==> src/rtl/mul16_seq.sv <==
// Shift-add 16x16 unsigned multiplier that drives the shared ripple adder.
// Optional MUL16_ZERO_SKIP_EN: zero operands finish in one cycle.
module mul16_seq #(
    parameter int WIDTH = 16
) (
    input  logic               clk,
    input  logic               rst,
    input  logic               start,
    input  logic [WIDTH-1:0]   a,
    input  logic [WIDTH-1:0]   b,
    output logic [WIDTH-1:0]   add_a,
    output logic [WIDTH-1:0]   add_b,
    output logic               add_cin,
    input  logic [WIDTH-1:0]   add_sum,
    input  logic               add_cout,
    output logic               busy,
    output logic               done,
    output logic [2*WIDTH-1:0] product
);

    typedef enum logic [1:0] {
        IDLE = 2'd0,
        RUN  = 2'd1,
        DONE = 2'd2
    } state_t;

    state_t           state;
    logic [WIDTH-1:0] mcand;
    logic [WIDTH-1:0] acc;
    logic [WIDTH-1:0] lo;
    logic [4:0]       cnt;

    // Adder operands are only driven while running; zero otherwise.
    assign add_a   = (state == RUN) ? acc : '0;
    assign add_b   = (state == RUN && lo[0]) ? mcand : '0;
    assign add_cin = 1'b0;

    always_ff @(posedge clk or posedge rst) begin
        if (rst) begin
            state   <= IDLE;
            mcand   <= '0;
            acc     <= '0;
            lo      <= '0;
            cnt     <= '0;
            busy    <= 1'b0;
            done    <= 1'b0;
            product <= '0;
        end else begin
            unique case (state)
                IDLE, DONE: begin
                    done <= 1'b0;
                    if (start) begin
`ifdef MUL16_ZERO_SKIP_EN
                        if (a == '0 || b == '0) begin
                            state   <= DONE;
                            done    <= 1'b1;
                            product <= '0;
                            mcand   <= '0;
                            acc     <= '0;
                            lo      <= '0;
                            cnt     <= '0;
                        end else begin
                            state <= RUN;
                            busy  <= 1'b1;
                            mcand <= a;
                            lo    <= b;
                            acc   <= '0;
                            cnt   <= '0;
                        end
`else
                        state <= RUN;
                        busy  <= 1'b1;
                        mcand <= a;
                        lo    <= b;
                        acc   <= '0;
                        cnt   <= '0;
`endif
                    end else begin
                        state <= IDLE;
                    end
                end
                RUN: begin
                    // 33-bit right shift of {cout, sum, lo}
                    {acc, lo} <= {add_cout, add_sum, lo[WIDTH-1:1]};
                    cnt       <= cnt + 5'd1;
                    if (cnt == 5'(WIDTH - 1)) begin
                        state   <= DONE;
                        busy    <= 1'b0;
                        done    <= 1'b1;
                        product <= {add_cout, add_sum, lo[WIDTH-1:1]};
                    end
                end
                default: begin
                    state <= IDLE;
                end
            endcase
        end
    end

endmodule

==> config.mk <==
export PLATFORM = ihp-sg13g2
export DESIGN_NAME = mul16_seq
export DESIGN_NICKNAME = d
export VERILOG_FILES = /design/src/rtl/mul16_seq.sv
export SDC_FILE = /design/constraint.sdc
export NUM_CORES = 1
export LEC_CHECK = 0
export BUFFER_PORTS_ARGS = -buffer_cell sg13g2_buf_2
export CELL_PAD_IN_SITES_DETAIL_PLACEMENT = 2
export CELL_PAD_IN_SITES_GLOBAL_PLACEMENT = 2
export CORE_UTILIZATION = 38
export DETAILED_ROUTE_END_ITERATION = 10
export PLACE_DENSITY_LB_ADDON = 0.1
export SLEW_MARGIN = 20
export SYNTH_ARGS = -nofsm -noshare
export SYNTH_HDL_FRONTEND = slang
export SYNTH_SLANG_ARGS = --single-unit
==> constraint.sdc <==
create_clock -name clk -period 4.11 [get_ports clk]
set_clock_uncertainty 0.2 [all_clocks]
set_input_delay 0.822 -clock clk [delete_from_list [all_inputs] [get_ports clk]]
set_output_delay 0.822 -clock clk [all_outputs]
set_load 0.01 [all_outputs]
==> flow_summary.yaml, run 1 <==
clocking:
  cts_setup_buffers: 0
  cts_root_buffer: "buf_4"
  cts_tree: "done"
  htreeDepth: 4
  post_cts_resize_count: 0
  ctsLongestPathBuffers: 2
  clock_sinks: 89
  cts_inserted_buffers: 17
  cts_hold_buf: 0
  clk_pin_slew_ns: 0.03
  clk_latency_ns: 0.33
sta:
  hold_viol_final: 0
  setup_tns_ns: 0
  setup_viol: 0
  rsz0062_at_grt: "no"
  max_freq_mhz: 392
  setup_ws_ns: 1.56
  slew_violations: 0
  hold_slack_ns: 0.0900
  slew_headroom: 0.845
  period_share: 0.621
  tightest_slew_ns: 0.388
  post-route-min-period_ns: 2.55
  drv_fanout: 1
floorplanning:
  start_util: 0.387
  ios: 119
  die_h_um: 169
  rows: 35
  well_tap_count: 0
  dieArea_mm2: 0.0287
  core_region_area_mm2: 0.0177
  fp.dieW_um: 169
grt:
  antenna_found_initial: 0
  overflow: 0
  grt_max_degree: 17
  grt_first_pass_wirelength_mm: 22.1
  grt_pass1_vias: 3125
  grt.total_usage: 0.0687
place:
  dp_hpwl_mm: 11.2
  dpl_cell_area_mm2: 0.00792
  dp_worst_setup_slack_ns: 1.74
  port-buffer-count: 117
  gp_congestion: 0.505
  dp_cells: 452
routing:
  via_per_inst: 5.58
  first_pass_iters: 4
  ant_nets: 0
  drc_errors: 0
  wl_metal2_mm: 7.99
  wl_per_cell_um: 30.1
  drt-total-wl_mm: 14.3
  drtIter0Drc: 120
  vias: 2655
  wl_metal3_mm: 6.24
  metal4_length_um: 73
pwr:
  p_per_area_mw_per_mm2: 397
  finalPower_mw: 3.31
  ir_drop_uv: 3010
  power.leakage_nw: 627
layout:
  final_cell_mix: "buf_2, dfrbpq_1, mux2_1"
  finalNonFillerCells: 476
  utilization: 0.471
  insertedDiodeCount: 0
  drive_gt1_frac: 0.303
  layout_commonest_cell: "buf_2"
  final_area_mm2: 0.00835
  synthToLayoutAreaGrowth_pct: 21.6
  fin_nets: 523
worst_setup_path:
  cp-start-kind: "flop"
  path_cells: "nand2b_1 -> buf_1 -> buf_1 -> buf_1 -> buf_1 -> nor2_1 -> buf_2"
  path_max_fanout: 8
  r2r_cells: 5
  regToRegStartpoint: "cnt[0]"
  cp-end-kind: "output pin"
  worst_ep_arrival_time_ns: 1.53
  cpMaxStageDelayCell: "dfrbpq_1"
  critPathRequiredTime_ns: 3.09
  crit_path_frequent_cell: "buf_1"
  rrSetupSlack_ns: 2.13
  cpLargestDelayFamily: "buffers and inverters"
  critPathKind: "flop to output pin"
  regToRegEndpoint: "product[27]"
  crit_buf_inv: 5
  crit_path_max_incr_delay_ns: 0.22
worst_hold_path:
  hp-class: "flop to flop"
  min_from: "busy"
  hold_depth: 2
  min_to: "busy"
outcome:
  violations: "fanout limit"
  outcome: "finished with violations"
synthesis:
  synthCells: 317
  yosysSeqAreaShare: 0.635
  syn_nets: 369
  synth_cell_types: 24
  syn_area_per_cell_um2: 21.6
  ys_ff_latch: 89
  yosys_warnings: 1
  synthesis.area_mm2: 0.00686
job:
  cap_violations: 0
==> layout make-up <==
cell class                      count  area [µm²]
Tie cell                            1        7.26
Sequential cell                    89        4360
Clock inverter                      7        38.1
Fill cell                        1111        9370
Inverter                           35         191
Multi-Input combinational cell    172        2020
Clock buffer                       17         392
Timing Repair Buffer              155        1340
==> registers in the layout (all words and copies together) (netlist names) <==
name / cells
acc: 16
busy: 1
cnt: 5
done: 1
lo: 16
mcand: 16
product: 32
state: 2
==> how the worst max path moves through the flow <==
stage | cells after the start | endpoint | from | slack, ns
finish | 7 | add_a[6] | state[0] | 1.56
floorplan | 1 | acc[0] | rst | 1.34
global placement | 7 | lo[13] | start | 1.79
global route | 7 | add_a[6] | state[0] | 1.38
detailed placement | 7 | lo[11] | start | 1.74
CTS | 7 | add_a[6] | state[0] | 1.53
==> layer usage <==
layer,vias up,GRT usage,part of all wire
Metal1,1437,-,-
Metal2,1212,0.175,0.56
Metal3,6,0.108,0.44
Metal4,0,0,0.0051
Metal5,-,0,0
==> cells in the mapped netlist (all sizes together) <==
cell type / n / area share
dfrbpq: 89 / 0.64
mux2: 50 / 0.13
inv: 35 / 0.028
o21ai: 35 / 0.046
buf: 20 / 0.041
nand2: 19 / 0.020
and2: 17 / 0.022
nor2: 17 / 0.019
a22oi: 16 / 0.025
a21oi: 4 / 0.0053
a21o: 3 / 0.0056
nand2b: 3 / 0.0040
nand3: 2 / 0.0026
nor2b: 2 / 0.0026
nor3: 2 / 0.0037
nand3b: 1 / 0.0019
or3: 1 / 0.0021
tielo: 1 / 0.0011
==> logic make-up after synthesis <==
family          share of synthesized area
flops                               0.635
mux                                 0.134
compound gates                     0.0824
buf+inv                            0.0690
simple gates                       0.0780
other cells                       0.00106
==> tightest hold or removal path: cells and delay by family, from the launching register on <==
kind,cells,cell delay (ns)
compound gates,1,0.05
buf+inv,1,0.03
flops,1,0.18
==> power breakdown <==
part | total [mW] | switching, mW | internal, mW
combinational | 0.918 | 0.466 | 0.452
sequential | 1.87 | 0.138 | 1.73
clock | 0.521 | 0.222 | 0.299
total | 3.31 | 0.826 | 2.48
Power figures use the tool's default switching activity.
==> inputs of run 2 (changes only) <==
--- a/config.mk
+++ b/config.mk
@@ -8,7 +8,7 @@
 export BUFFER_PORTS_ARGS = -buffer_cell sg13g2_buf_2
 export CELL_PAD_IN_SITES_DETAIL_PLACEMENT = 2
 export CELL_PAD_IN_SITES_GLOBAL_PLACEMENT = 2
-export CORE_UTILIZATION = 38
+export CORE_UTILIZATION = 36
 export DETAILED_ROUTE_END_ITERATION = 10
 export PLACE_DENSITY_LB_ADDON = 0.1
 export SLEW_MARGIN = 20
==> constraint.sdc (replaced) <==
create_clock -name clk -period 2.6 [get_ports clk]
set_clock_uncertainty 0.2 [all_clocks]
set_input_delay 0.52 -clock clk [delete_from_list [all_inputs] [get_ports clk]]
set_output_delay 0.52 -clock clk [all_outputs]
set_load 0.01 [all_outputs]
==> flow_summary.yaml, run 2 (synthesis results as in run 1) <==
worst_setup_path:
  path_depth: 6
  cpLargestDelayFamily: "simple AND/OR/NAND/NOR gates"
  r2r_cells: 5
  worst_ep_arrival_time_ns: 1.46
  regToRegEndpoint: "product[23]"
  cpMaxStageDelayCell: "dfrbpq_1"
  critPathRequiredTime_ns: 1.88
  crit_start: "state[0]"
  critPathKind: "flop to output pin"
  crit_buf_inv: 3
  setup.worst_path.end: "add_b[11]"
  crit_path_max_incr_delay_ns: 0.22
  crit_path_frequent_cell: "buf_1"
  cp-end-kind: "output pin"
  rrSetupSlack_ns: 0.78
  cp-start-kind: "flop"
  regToRegStartpoint: "cnt[0]"
  path_max_fanout: 8
  path_cells: "nand2b_1 -> nor2_2 -> buf_1 -> buf_1 -> and2_1 -> buf_2"
pwr:
  p_per_area_mw_per_mm2: 626
  finalPower_mw: 5.23
  ir_drop_uv: 5550
  power.leakage_nw: 687
routing:
  drtIter0Drc: 141
  ant_nets: 0
  via_per_inst: 5.69
  drc_errors: 0
  drt-total-wl_mm: 14.7
  vias: 2702
  wl_per_cell_um: 30.9
  first_pass_iters: 4
worst_hold_path:
  min_from: "busy"
  hp-class: "flop to flop"
clocking:
  clock_sinks: 89
  htreeDepth: 4
  cts_root_buffer: "buf_4"
  cts_inserted_buffers: 17
  cts_setup_buffers: 0
  ctsLongestPathBuffers: 2
  cts_hold_buf: 0
  clk_pin_slew_ns: 0.03
  clk_latency_ns: 0.34
  post_cts_resize_count: 0
  cts_tree: "done"
place:
  gp_congestion: 0.527
  dp_hpwl_mm: 11.6
  dpl_cell_area_mm2: 0.00793
  port-buffer-count: 117
grt:
  grt_max_degree: 17
  grt_first_pass_wirelength_mm: 22.8
  overflow: 0
  grt.total_usage: 0.0680
  antenna_found_initial: 0
  grt_pass1_vias: 3181
sta:
  max_freq_mhz: 459
  slew_violations: 0
  hold_slack_ns: 0.0910
  rsz0062_at_grt: "no"
  period_share: 0.838
  setup_tns_ns: 0
  post-route-min-period_ns: 2.18
  hold_viol_final: 0
  slew_headroom: 0.845
  tightest_slew_ns: 0.389
  drv_fanout: 1
  setup_viol: 0
floorplanning:
  dieArea_mm2: 0.0299
  core_region_area_mm2: 0.0187
  ios: 119
  rows: 36
  well_tap_count: 0
  die_h_um: 173
  fp.dieW_um: 173
  start_util: 0.366
layout:
  synthToLayoutAreaGrowth_pct: 21.8
  largest_register: "product"
  drive_gt1_frac: 0.316
  largest_reg_flops: 32
  fin_nets: 522
  final_area_mm2: 0.00836
  layout_commonest_cell: "buf_2"
  utilization: 0.446
  insertedDiodeCount: 0
  final_cell_mix: "buf_2, dfrbpq_1, mux2_1"
outcome:
  violations: "fanout limit"
  outcome: "finished with violations"
job:
  cap_violations: 0
-- run 2: cell types whose count changed in the layout (fill, tap and decap cells not counted), sizes merged --
cell | previous run | this run
buf | 172 | 171
-- run 2: per-stage QoR --
step / setup WS [ns] / std cells
2_1_floorplan: 0.134 / 317
3_3_place_gp: 0.802 / 451
3_5_place_dp: 0.736 / 451
4_1_cts: 0.376 / 475
5_1_grt: 0.235 / 475
6_report: 0.422 / 475
-- run 2: power breakdown --
part           internal [mW]  total, mW  switching, mW
Sequential              2.74       2.95          0.214
Combinational          0.713       1.46          0.746
Clock                  0.472      0.818          0.345
Total                   3.92       5.23           1.30
-- run 2: layout make-up --
| cell class | instances | area, µm² |
|---|---|---|
| Timing Repair Buffer | 154 | 1350 |
| Multi-Input combinational cell | 172 | 2020 |
| Inverter | 35 | 191 |
| Clock inverter | 7 | 38.1 |
| Clock buffer | 17 | 392 |
| Fill cell | 1207 | 10400 |
| Sequential cell | 89 | 4360 |
| Tie cell | 1 | 7.26 |
-- run 2: routing by layer --
layer	up-vias	wire length (µm)	global-route usage
Metal5	-	0	0
Metal4	0	58	0
Metal3	14	6770	0.110
Metal2	1257	7850	0.168
Metal1	1431	-	-
-- run 2: how the worst min path moves through the flow --
stage | endpoint | slack [ns] | depth (start not counted)
5_1_grt | acc[2] | 0.12 | 3
2_1_floorplan | cnt[1] | 0.07 | 1
6_report | busy | 0.09 | 2
3_5_place_dp | busy | 0.09 | 2
4_1_cts | busy | 0.1 | 2
3_3_place_gp | busy | 0.09 | 2
-- run 2: worst reg2reg max path, stage by stage (launching register included) --
cell      delay, ns
dfrbpq_1       0.24
nand3_1        0.23
nor3_2         0.38
buf_1          0.25
buf_2          0.20
mux2_2         0.21
==> inputs of run 3 (changes only) <==
==> constraint.sdc (replaced) <==
create_clock -name clk -period 2.1 [get_ports clk]
set_clock_uncertainty 0.2 [all_clocks]
set_input_delay 0.42 -clock clk [delete_from_list [all_inputs] [get_ports clk]]
set_output_delay 0.42 -clock clk [all_outputs]
set_load 0.01 [all_outputs]
==> flow_summary.yaml, run 3 (synthesis results as in run 1) <==
layout:
  final_area_mm2: 0.00842
  largest_register: "product"
  n_fill_cell: 1207
  insertedDiodeCount: 0
  fin_nets: 529
  largest_reg_flops: 32
  drive_gt1_frac: 0.307
  layout_commonest_cell: "buf_2"
  synthToLayoutAreaGrowth_pct: 22.6
  final_cell_mix: "buf_2, dfrbpq_1, mux2_1"
worst_setup_path:
  path_max_fanout: 8
  crit_path_max_incr_delay_ns: 0.23
  critPathKind: "flop to output pin"
  cp-end-kind: "output pin"
  path_cells: "nand2b_2 -> nor2_2 -> buf_1 -> and2_1 -> buf_2"
  regToRegEndpoint: "product[1]"
  worst_ep_arrival_time_ns: 1.27
  cpMaxStageDelayCell: "dfrbpq_1"
  cp-start-kind: "flop"
  rrSetupSlack_ns: 0.41
  regToRegStartpoint: "cnt[0]"
  critPathRequiredTime_ns: 1.48
  r2r_cells: 5
worst_hold_path:
  hold_depth: 3
  min_from: "add_sum[6]"
  min_to: "acc[5]"
  hp-class: "input pin to flop"
grt:
  grt_first_pass_wirelength_mm: 23.4
  grt_max_degree: 17
  overflow: 0
  grt.total_usage: 0.0696
  grt_pass1_vias: 3226
  antenna_found_initial: 0
floorplanning:
  fp.dieW_um: 173
  die_h_um: 173
  ios: 119
  well_tap_count: 0
  dieArea_mm2: 0.0299
  start_util: 0.366
  rows: 36
  core_region_area_mm2: 0.0187
pwr:
  p_per_area_mw_per_mm2: 772
  finalPower_mw: 6.50
  ir_drop_uv: 7320
  power.leakage_nw: 682
place:
  dpl_cell_area_mm2: 0.00798
  gp_congestion: 0.511
  dp_worst_setup_slack_ns: 0.414
  port-buffer-count: 117
  dp_hpwl_mm: 11.9
routing:
  metal4_length_um: 10
  wl_metal2_mm: 8.28
  drtIter0Drc: 90
  via_per_inst: 5.58
  wl_per_cell_um: 31.0
  drc_errors: 0
  ant_nets: 0
  vias: 2690
  first_pass_iters: 4
  drt-total-wl_mm: 14.9
  wl_metal3_mm: 6.66
sta:
  post-route-min-period_ns: 1.89
  max_freq_mhz: 530
  slew_headroom: 0.892
  tightest_slew_ns: 0.272
  slew_violations: 0
  setup_ws_ns: 0.212
  period_share: 0.899
  drv_fanout: 1
  rsz0062_at_grt: "no"
  setup_viol: 0
  hold_viol_final: 0
  setup_tns_ns: 0
clocking:
  post_cts_resize_count: 0
  htreeDepth: 4
  cts_hold_buf: 0
  cts_tree: "done"
  cts_inserted_buffers: 17
  cts_root_buffer: "buf_4"
  clock_sinks: 89
  cts_setup_buffers: 0
  clk_latency_ns: 0.34
  clk_pin_slew_ns: 0.03
  ctsLongestPathBuffers: 2
outcome:
  violations: "fanout limit"
  outcome: "finished with violations"
job:
  cap_violations: 0
## run 3: stage by stage
step,hold WS [ns],utilization,cells
finish,0.0510,0.449,482
global route,0.0302,0.449,482
CTS,0.0347,0.449,482
detailed placement,0.0936,0.426,458
global placement,0.0906,0.426,458
floorplan,0.0725,-,317
## run 3: routing by layer
layer   vias up  track usage  share of wire
Metal4        0            0        0.00067
Metal5        -            0              0
Metal1     1448            -              -
Metal3        4        0.111           0.45
Metal2     1238        0.175           0.55
## run 3: how the worst max path moves through the flow
| stage | startpoint | endpoint | depth (start not counted) |
|---|---|---|---|
| 6_report | state[0] | add_b[9] | 5 |
| 3_5_place_dp | cnt[0] | product[28] | 5 |
| 5_1_grt | state[0] | add_a[6] | 5 |
| 2_1_floorplan | rst | acc[0] | 1 |
| 3_3_place_gp | cnt[0] | product[25] | 5 |
| 4_1_cts | state[0] | add_b[9] | 5 |
## run 3: final cells by class
cell class,count,area (µm²),share of cell area
timing repair buffer,161,1400,0.166
multi-input combinational,172,2030,0.241
tie,1,7.26,0.000862
inverter,35,192,0.0229
clock inverter,7,38.1,0.00453
sequential,89,4360,0.518
clock buffer,17,392,0.0466
## run 3: worst max-delay path, delay by kind of cell (launching register included)
| family | cells | cell delay (ns) |
|---|---|---|
| flops | 1 | 0.23 |
| buf+inv | 2 | 0.27 |
| simple gates | 3 | 0.43 |
## run 3: power by group
group | internal, mW | switching (mW)
Sequential | 3.39 | 0.271
Clock | 0.585 | 0.426
Combinational | 0.895 | 0.929
Total | 4.87 | 1.63
